`config.mk`:
```
export PLATFORM = asap7
export DESIGN_NAME = rst_seq
export DESIGN_NICKNAME = d
export VERILOG_FILES = /design/src/rtl/rst_seq.sv
export SDC_FILE = /design/constraint.sdc
export NUM_CORES = 1
export LEC_CHECK = 0
export ABC_AREA = 1
export BUFFER_PORTS_ARGS = -buffer_cell BUFx4_ASAP7_75t_R
export CORE_MARGIN = 1
export CORE_UTILIZATION = 25
export CORNER = BC
export DETAILED_ROUTE_END_ITERATION = 7
export PLACE_DENSITY = 0.44
export SLEW_MARGIN = 10
export SYNTH_ARGS = -nofsm -noshare
export SYNTH_HDL_FRONTEND = slang
export SYNTH_SLANG_ARGS = --single-unit
```
`constraint.sdc`:
```
# times in ps, capacitances in fF
create_clock -name clk_in -period 210 [get_ports clk_in]
set_clock_uncertainty 20 [all_clocks]
set_input_delay 42 -clock clk_in [delete_from_list [all_inputs] [get_ports clk_in]]
set_output_delay 42 -clock clk_in [all_outputs]
set_load 0.5 [all_outputs]
```
`src/rtl/rst_seq.sv`:
```
// rst_seq: releases NUM_STAGES active-low resets one per STAGE_DELAY cycles after resetb_in.
// An optional run-time watchdog is compiled in with RST_SEQ_WDT_EN.
module rst_seq #(
  parameter int NUM_STAGES  = 3,
  parameter int STAGE_DELAY = 256,
  parameter int WDT_CYCLES  = 1048576
) (
  input  logic                  clk_in,
  input  logic                  resetb_in,
  input  logic                  soft_rst,
  input  logic                  wdt_kick,
  output logic [NUM_STAGES-1:0] rst_n_out,
  output logic                  ready,
  output logic                  wdt_fired
);
  localparam int CW = STAGE_DELAY > 1 ? $clog2(STAGE_DELAY) : 1;
  localparam int WW = $clog2(WDT_CYCLES);
  typedef enum logic {HOLD, RUN} state_t;
  state_t                state_q, state_d;
  logic [CW-1:0]         cnt_q, cnt_d;
  logic [NUM_STAGES-1:0] stage_q, stage_d;
  logic                  wdt_to;
  always_comb begin
    state_d = state_q;
    cnt_d   = cnt_q;
    stage_d = stage_q;
    if (state_q == HOLD) begin
      if (&stage_q) state_d = RUN;
      else if (cnt_q == CW'(STAGE_DELAY - 1)) begin
        cnt_d   = '0;
        stage_d = (stage_q << 1) | NUM_STAGES'(1);
      end else cnt_d = cnt_q + CW'(1);
    end
    if (soft_rst || wdt_to) begin
      state_d = HOLD;
      cnt_d   = '0;
      stage_d = '0;
    end
  end
  always_ff @(posedge clk_in or negedge resetb_in) begin
    if (!resetb_in) begin
      state_q <= HOLD;
      cnt_q   <= '0;
      stage_q <= '0;
    end else begin
      state_q <= state_d;
      cnt_q   <= cnt_d;
      stage_q <= stage_d;
    end
  end
  assign rst_n_out = stage_q;
  assign ready     = state_q == RUN;
`ifdef RST_SEQ_WDT_EN
  logic [WW-1:0] wdt_q, wdt_d;
  logic          fired_q;
  // A kick on the terminal count suppresses the timeout.
  assign wdt_to = state_q == RUN && !wdt_kick && wdt_q == WW'(WDT_CYCLES - 1);
  assign wdt_d  = (state_q != RUN || wdt_kick || wdt_to) ? '0 : wdt_q + WW'(1);
  always_ff @(posedge clk_in or negedge resetb_in) begin
    if (!resetb_in) begin
      wdt_q   <= '0;
      fired_q <= 1'b0;
    end else begin
      wdt_q   <= wdt_d;
      fired_q <= fired_q | wdt_to;
    end
  end
  assign wdt_fired = fired_q;
`else
  logic          unused_kick;
  logic [WW-1:0] unused_wdt;
  assign unused_kick = wdt_kick;
  assign unused_wdt  = WW'(WDT_CYCLES - 1);
  assign wdt_to      = 1'b0;
  assign wdt_fired   = 1'b0;
`endif
endmodule

```
==> reports/qor.txt, run 1 <==
status: finished clean
largest net degree at the start of global routing: 13
Vias per Instance: 4.452
cell count after synthesis: 78
crit path cell chain: NOR2x1 > AOI21x1 > BUFx6f > NAND2x2 > AND2x4 > AND2x4
Simple-Gate Fraction of Synth Area: 0.2984
Detailed Routing Iterations Pass 1: 2
Die Area: 73.74 sq um
buffers and inverters on the worst path: 1
Worst Setup Slack, final: 25.06 ps
R2R depth: 6
Final Slew Violations: 0
GR peak layer: M2
cts bufs inserted: 3
Core ar.: 42.34 sq um
Skew-Pair Late Insertion Delay: 29 ps
largest family of logic cells by synthesized area: simple AND/OR/NAND/NOR gates
pwr/cell area: 8712 nW/um^2
root buffer cell: BUFx2
Setup Fix Bufs, Post-CTS: 0
vias in the first global route: 647
footprint of the multi-input gates: 5.293 sq um
crit start category: flop
Crit. End Element: flop
Final Setup Violations: 0
layout cell share with drive strength beyond 1: 0.2347
Register-to-Register Setup Slack: 25 ps
Clock Sinks: 12
Slew HR: 0.8708
commonest cells after routing, fill and taps aside: DFFASRHQNx1, TIEHIx1, NOR2x1
Synth Area per Inst: 0.1391 sq um
Final Core Density: 0.3189
CTS tree: done
Yosys cell types: 19
routability congestion estimate: 0.4738
setup TNS: 0 ps
crit path kind: flop to flop
minimum clock period: 184.9 ps
xor and xnor area share after synthesis: 0
M4 GRT Util: 0.02194
post-synthesis register bit count: 12
fmax: 5407 MHz
Static Leak: 5.901 nW
GRT Overall Usage: 0.03169
Resize count post-CTS: 0
Synth warnings: 1
RSZ-0062 raised after global routing: no
Clock transition at path regs: 15 ps
DP HPWL: 132.3 microns
R2R Path End: cnt_q[2]
Final ANT Viol Nets: 0
M3 usage: 0.05823
worst ir drop on vdd: 1.985 mV
Max Cap Violations: 0
Worst R2R Start: rst_n_out[0]
hold_buf cts: 1
Critical Path Slowest Stage Cell: DFFASRHQNx1
Final nets: 104
Worst EP required: 207 ps
total wire length: 167 microns
worst setup path start: rst_n_out[0]
# diodes: 0
final cycle utilization of the critical path: 0.8807
Wirelength per Cell: 1.144 microns
Fill cells: 203
H-tree levels: 1
cell family with most CP delay: simple AND/OR/NAND/NOR gates
Port Buf Inserts: 6
area grow syn2layout: 24.46%
critical path's most frequent cell: AND2x4
Slew @ Worst Pin: 41.34 ps
Top-Level Pins: 9
post-route DRC violation count: 0
critical path's largest stage delay: 56 ps
Vias: 650
Die Span X: 8.587 microns
Worst Path Max Fanout: 8
Overflow after GRT: 0
Initial DRC Count: 20
pre-CTS setup slack: 14.95 ps
CP Data Arrival Time: 182 ps
CTS Buffer Depth: 2
wire length of the first global-routing pass: 296 microns
Mapped Area: 10.85 sq um
FF+latch area: 4.549 sq um
post-synthesis compound-gate area fraction: 0.1895
Initial Util: 0.2562
HP Class: input pin to asynchronous set/reset pin
Seq/Total Area, Yosys: 0.4194
cell row count: 24
adder-cell share of the synthesized area: 0
final hold vios: 0
die height: 8.587 microns
M2 Use GR: 0.07059
==> synth_stat cells (all sizes together) <==
cell       instances  area [sq um]
AND2               4        0.4666
TIELO              1       0.04374
NAND2              8        0.7582
AO21               4        0.3499
DFFASRHQN         12         4.549
TIEHI              1       0.04374
BUF                3        0.3645
NAND3              5        0.8019
AOI21              6        0.6998
OAI21              6        0.6998
OR4                1        0.1021
OA21               3        0.3062
NOR2              12         1.108
INV               12        0.5540
==> flip-flops by register name, summed over array words and instances (netlist names) <==
signal / cells
rst_n_out: 3
ready: 1
cnt_q: 8
==> report_power, final <==
part	switching [W]	leakage, nW	internal, W
clock	0.0000269	0.130	0.0000193
sequential	0.00000161	1.22	0.0000513
combinational	0.0000113	4.55	0.00000706
==> kinds of logic after synthesis <==
family	Yosys count
buffers and inverters	15
AOI/OAI and AO/OA	19
other	2
DFF	12
and+or+nand+nor	30
==> cell type report <==
class,instances,share of cell area
multi-input combinational,49,0.3920
sequential,12,0.3369
tap,48,0.1037
timing repair buffer,9,0.06803
tie,13,0.04212
inverter,12,0.04104
clock buffer,3,0.01620
==> through the flow <==
step	hold slack (ps)	instance area [sq um]	total power (W)	std cells
final	2.882	13.50	0.0001176	146
after detailed placement	22.77	13.21	0.00007243	142
after floorplan	5.097	11.33	0.00006916	89
after global placement	23.21	13.21	0.00007236	142
after CTS	2.190	13.50	0.0001202	146
after global routing	1.710	13.50	0.0001240	146
==> worst max-delay path by stage <==
stage | cells after the start | to | slack, ps
6_report | 6 | cnt_q[2] | 25
5_1_grt | 6 | cnt_q[2] | 17
4_1_cts | 6 | cnt_q[7] | 26
3_5_place_dp | 7 | cnt_q[2] | 15
3_3_place_gp | 7 | cnt_q[2] | 15
2_1_floorplan | 7 | cnt_q[2] | 37
==> per-layer routing <==
| metal | vias up | wire, microns |
|---|---|---|
| M7 | - | 0 |
| M2 | 358 | 75 |
| M5 | 0 | 0 |
| M4 | 5 | 13 |
| M6 | 0 | 0 |
| M1 | 270 | - |
| M3 | 17 | 78 |
Power figures use the tool's default switching activity.
==> run 2, diff against run 1 <==
- REMOVE_ABC_BUFFERS: unset -> 1
==> run 2 against run 1 <==
  * Flip-flop and latch count stayed put
  * Register-to-register slack hardly changed
  * Worst hold slack better by 0.059 ps
  * Global-route usage hardly changed
  * Critical path type unchanged
  * Largest cell class unchanged
  * Setup slack worse by 0.70 ps
  * Final cell count stayed put
  * Fmax is 0.37% lower
  * Design area stayed put
==> reports/qor.txt, run 2 (synthesis results as in run 1) <==
status: finished clean
Final Core Density: 0.3189 (unchanged)
minimum clock period: 185.6 ps (+0.6952 ps)
DP HPWL: 134.9 microns (+2.0%)
area grow syn2layout: 24.46% (unchanged)
fmax: 5387 MHz (-0.37%)
Slew @ Worst Pin: 39.50 ps (-1.837 ps)
Detailed Routing Iterations Pass 1: 2 (unchanged)
Initial DRC Count: 14 (-30%)
H-tree levels: 1 (unchanged)
Register-to-Register Setup Slack: 24 ps (about the same)
final hold vios: 0 (unchanged)
Final Slew Violations: 0 (unchanged)
Core ar.: 42.34 sq um (unchanged)
wire length of the first global-routing pass: 295 microns (-0.34%)
Static Leak: 5.901 nW (unchanged)
crit path kind: flop to flop
Worst R2R Start: rst_n_out[0]
routability congestion estimate: 0.4752 (+0.30%)
vias in the first global route: 621 (-4.0%)
Die Area: 73.74 sq um (unchanged)
GRT Overall Usage: 0.03159 (-0.0001088)
post-route DRC violation count: 0 (unchanged)
CTS tree: done
Setup Fix Bufs, Post-CTS: 0 (unchanged)
Hold Slack: 2.941 ps (+0.05903 ps)
Top-Level Pins: 9 (unchanged)
Worst Path Max Fanout: 8 (unchanged)
Crit. End Element: flop
Top reg by flops: cnt_q
Resize count post-CTS: 0 (unchanged)
post-route cell area: 13.50 sq um (unchanged)
CP Data Arrival Time: 182 ps (about the same)
Die Span X: 8.587 microns (unchanged)
HP Class: input pin to asynchronous set/reset pin
crit path cell chain: NOR2x1 > AOI21x1 > BUFx6f > NAND2x2 > AND2x4 > AND2x4
Port Buf Inserts: 6 (unchanged)
Wirelength per Cell: 1.178 microns (+3.0%)
cts bufs inserted: 3 (unchanged)
Vias: 671 (+3.2%)
final cycle utilization of the critical path: 0.8840 (+0.003310)
R2R depth: 6 (unchanged)
buffers and inverters on the worst path: 1 (unchanged)
R2R Path End: cnt_q[2]
Initial Util: 0.2562 (unchanged)
Max Cap Violations: 0 (unchanged)
largest net degree at the start of global routing: 13 (unchanged)
Clock transition at path regs: 16 ps (about the same)
max FFs per register: 8 (unchanged)
critical path's largest stage delay: 56 ps (about the same)
RSZ-0062 raised after global routing: no
Final ANT Viol Nets: 0 (unchanged)
worst ir drop on vdd: 1.524 mV (-23%)
layout cell share with drive strength beyond 1: 0.2347 (unchanged)
root buffer cell: BUFx2
pwr/cell area: 8737 nW/um^2 (+0.28%)
die height: 8.587 microns (unchanged)
Overflow after GRT: 0 (unchanged)
crit start category: flop
Final Setup Violations: 0 (unchanged)
Worst EP required: 206 ps (about the same)
Vias per Instance: 4.596 (+3.2%)
Skew-Pair Late Insertion Delay: 30 ps (about the same)
Final nets: 104 (unchanged)
Clock Sinks: 12 (unchanged)
cell row count: 24 (unchanged)
critical path's most frequent cell: AND2x4
cell family with most CP delay: simple AND/OR/NAND/NOR gates
# diodes: 0 (unchanged)
CTS Buffer Depth: 2 (unchanged)
setup TNS: 0 ps (unchanged)
Placed Area: 13.21 sq um (unchanged)
Critical Path Slowest Stage Cell: DFFASRHQNx1
Slew HR: 0.8766 (+0.005740)
commonest cells after routing, fill and taps aside: DFFASRHQNx1, TIEHIx1, NOR2x1
total wire length: 172 microns (+3.0%)
==> run 2: how the worst max path moves through the flow <==
stage                       startpoint        to  slack, ps  cells after the start
after CTS                 rst_n_out[0]  cnt_q[2]         25                      6
after global placement        soft_rst  cnt_q[2]         15                      7
final                     rst_n_out[0]  cnt_q[2]         24                      6
after global routing      rst_n_out[0]  cnt_q[2]         20                      6
after floorplan           rst_n_out[0]  cnt_q[4]         19                      5
after detailed placement      soft_rst  cnt_q[2]         16                      7
==> run 2: final cells by class <==
class	instances	area, sq um
tie cells	13	0.5686
inverters	12	0.5540
repair buffers	9	0.9185
well taps	48	1.400
multi-input cells	49	5.293
clock buffers	3	0.2187
flip-flops and latches	12	4.549
fillers	231	28.84
==> run 2: report_power, final <==
part / switching, W / internal [W]
clock: 0.0000272 / 0.0000193
combinational: 0.0000114 / 0.00000707
sequential: 0.00000157 / 0.0000513
total: 0.0000402 / 0.0000777
==> run 2: timing repair <==
action                                  CTS  global route
hold endpoints to repair                 12             0
endpoints found under the setup margin    0             0
hold buffers                              1             0
==> run 2: stage by stage <==
step	std cells	setup slack, ps	total power [W]
3_5_place_dp	142	15.62	0.00007244
6_report	146	24.37	0.0001180
4_1_cts	146	25.32	0.0001205
3_3_place_gp	142	14.82	0.00007243
5_1_grt	146	19.74	0.0001236
2_1_floorplan	86	19.42	0.00006658
==> run 2: routing by layer <==
layer	global-route usage	wire [microns]	vias up
M7	0	0	-
M6	0	0	0
M5	0.005172	2	0
M4	0.01700	11	4
M3	0.05823	78	21
M2	0.07290	81	376
M1	-	-	270
==> run 3, diff against run 2 <==
- HOLD_SLACK_MARGIN: unset -> 3.0
==> run 3 against run 2 <==
  * Setup slack got worse by 0.13 ps
  * Total power is 0.73% higher
  * Register-to-register slack about the same
  * Via count up 1.9%
  * Die area is the same
  * First-iteration DRC count rose by 57%
  * Count of clock-buffer cells in the layout stayed put
  * Design area up 1.1%
==> reports/qor.txt, run 3 (synthesis results as in run 1) <==
status: finished clean
total wire length: 174 microns (+1.2%)
routability congestion estimate: 0.4752 (unchanged)
cts bufs inserted: 3 (unchanged)
die height: 8.587 microns (unchanged)
Initial DRC Count: 22 (+8)
CP Data Arrival Time: 182 ps (about the same)
hold_buf cts: 3 (+2)
Top reg by flops: cnt_q
Final Core Density: 0.3223 (+0.003443)
area grow syn2layout: 25.80%
Top-Level Pins: 9 (unchanged)
Register-to-Register Setup Slack: 24 ps (about the same)
Die Span X: 8.587 microns (unchanged)
Skew-Pair Late Insertion Delay: 30 ps (about the same)
vias in the first global route: 635 (+2.3%)
Detailed Routing Iterations Pass 1: 2 (unchanged)
Slew @ Worst Pin: 39.63 ps (+0.1280 ps)
largest net degree at the start of global routing: 10 (-3)
worst ir drop on vdd: 1.525 mV (about the same)
Final Setup Violations: 0 (unchanged)
Port Buf Inserts: 6 (unchanged)
Final nets: 106 (+1.9%)
commonest cells after routing, fill and taps aside: DFFASRHQNx1, TIEHIx1, NOR2x1
Vias: 684 (+1.9%)
layout cell share with drive strength beyond 1: 0.2500 (+0.01531)
final cycle utilization of the critical path: 0.8846 (about the same)
DP HPWL: 134.9 microns (unchanged)
pwr/cell area: 8706 nW/um^2 (-0.35%)
Worst EP required: 206 ps (about the same)
Worst Path Max Fanout: 8 (unchanged)
root buffer cell: BUFx2
HP Class: input pin to flop
RSZ-0062 raised after global routing: no
Fill cells: 232 (+0.43%)
setup TNS: 0 ps (unchanged)
Core ar.: 42.34 sq um (unchanged)
dpl cells: 142 (unchanged)
wire length of the first global-routing pass: 300 microns (+1.7%)
Resize count post-CTS: 0 (unchanged)
Crit. End Element: flop
Max Cap Violations: 0 (unchanged)
Layout Cells excl Fill: 148 (+1.4%)
HP Start: soft_rst
crit start category: flop
Worst Setup Slack, final: 24.24 ps (-0.1277 ps)
post-route DRC violation count: 0 (unchanged)
Placed Area: 13.21 sq um (unchanged)
Overflow after GRT: 0 (unchanged)
Die Area: 73.74 sq um (unchanged)
Clock transition at path regs: 16 ps (about the same)
max FFs per register: 8 (unchanged)
# diodes: 0 (unchanged)
CTS Buffer Depth: 2 (unchanged)
final hold vios: 0 (unchanged)
Vias per Instance: 4.622 (+0.56%)
Setup Fix Bufs, Post-CTS: 0 (unchanged)
Worst R2R Start: rst_n_out[0]
H-tree levels: 1 (unchanged)
CTS tree: done
Clock Sinks: 12 (unchanged)
post-route cell area: 13.65 sq um (+1.1%)
Final ANT Viol Nets: 0 (unchanged)
Slew HR: 0.8762 (about the same)
cell row count: 24 (unchanged)
Initial Util: 0.2562 (unchanged)
pre-CTS setup slack: 15.62 ps (unchanged)
Static Leak: 5.988 nW (+1.5%)
R2R Path End: cnt_q[2]
Final Slew Violations: 0 (unchanged)
crit path kind: flop to flop
fmax: 5383 MHz (about the same)
Hold Path Depth: 2
Wirelength per Cell: 1.176 microns (-0.20%)
minimum clock period: 185.8 ps (+0.1277 ps)
Endpoint, Worst Hold: rst_n_out[0]
worst setup path start: rst_n_out[0]
R2R depth: 6 (unchanged)
GRT Overall Usage: 0.03216 (+0.0005795)
## run 3: cell type report
| type | instances | area, sq um | share of cell area |
|---|---|---|---|
| multi-input combinational | 49 | 5.293 | 0.3878 |
| timing repair buffer | 11 | 1.064 | 0.07799 |
| clock buffer | 3 | 0.2187 | 0.01603 |
| tie | 13 | 0.5686 | 0.04167 |
| inverter | 12 | 0.5540 | 0.04060 |
| sequential | 12 | 4.549 | 0.3333 |
| tap | 48 | 1.400 | 0.1026 |
## run 3: power by group
part | switching (W) | leakage [nW] | internal [W]
Combinational | 0.0000117 | 4.64 | 0.00000768
Clock | 0.0000272 | 0.130 | 0.0000193
Sequential | 0.00000157 | 1.22 | 0.0000513
Total | 0.0000405 | 5.99 | 0.0000783
## run 3: worst max path at each step
stage / to / slack, ps / cells after the start
2_1_floorplan: cnt_q[4] / 19 / 5
3_3_place_gp: cnt_q[2] / 15 / 7
3_5_place_dp: cnt_q[2] / 16 / 7
4_1_cts: cnt_q[2] / 25 / 6
5_1_grt: cnt_q[2] / 20 / 6
6_report: cnt_q[2] / 24 / 6
## run 3: critical path: stages (launching register included)
cell and delay, ps:
DFFASRHQNx1 56, NOR2x1 14, AOI21x1 16, BUFx6f 21
NAND2x2 14, AND2x4 15, AND2x4 12
## run 3: routing by layer
metal,part of all wire,global-route usage,vias up,routed length [microns]
M1,-,-,274,-
M2,0.48,0.07436,383,83
M3,0.45,0.05949,23,79
M4,0.052,0.01700,4,9
M5,0.011,0.005172,0,2
M6,0,0,0,0
M7,0,0,-,0
## run 3: through the flow
| stage | power [W] | hold WS [ps] |
|---|---|---|
| 6_report | 0.0001188 | 6.384 |
| 3_3_place_gp | 0.00007243 | 23.45 |
| 3_5_place_dp | 0.00007244 | 23.51 |
| 5_1_grt | 0.0001245 | 5.464 |
| 4_1_cts | 0.0001213 | 5.683 |
| 2_1_floorplan | 0.00006658 | 5.097 |
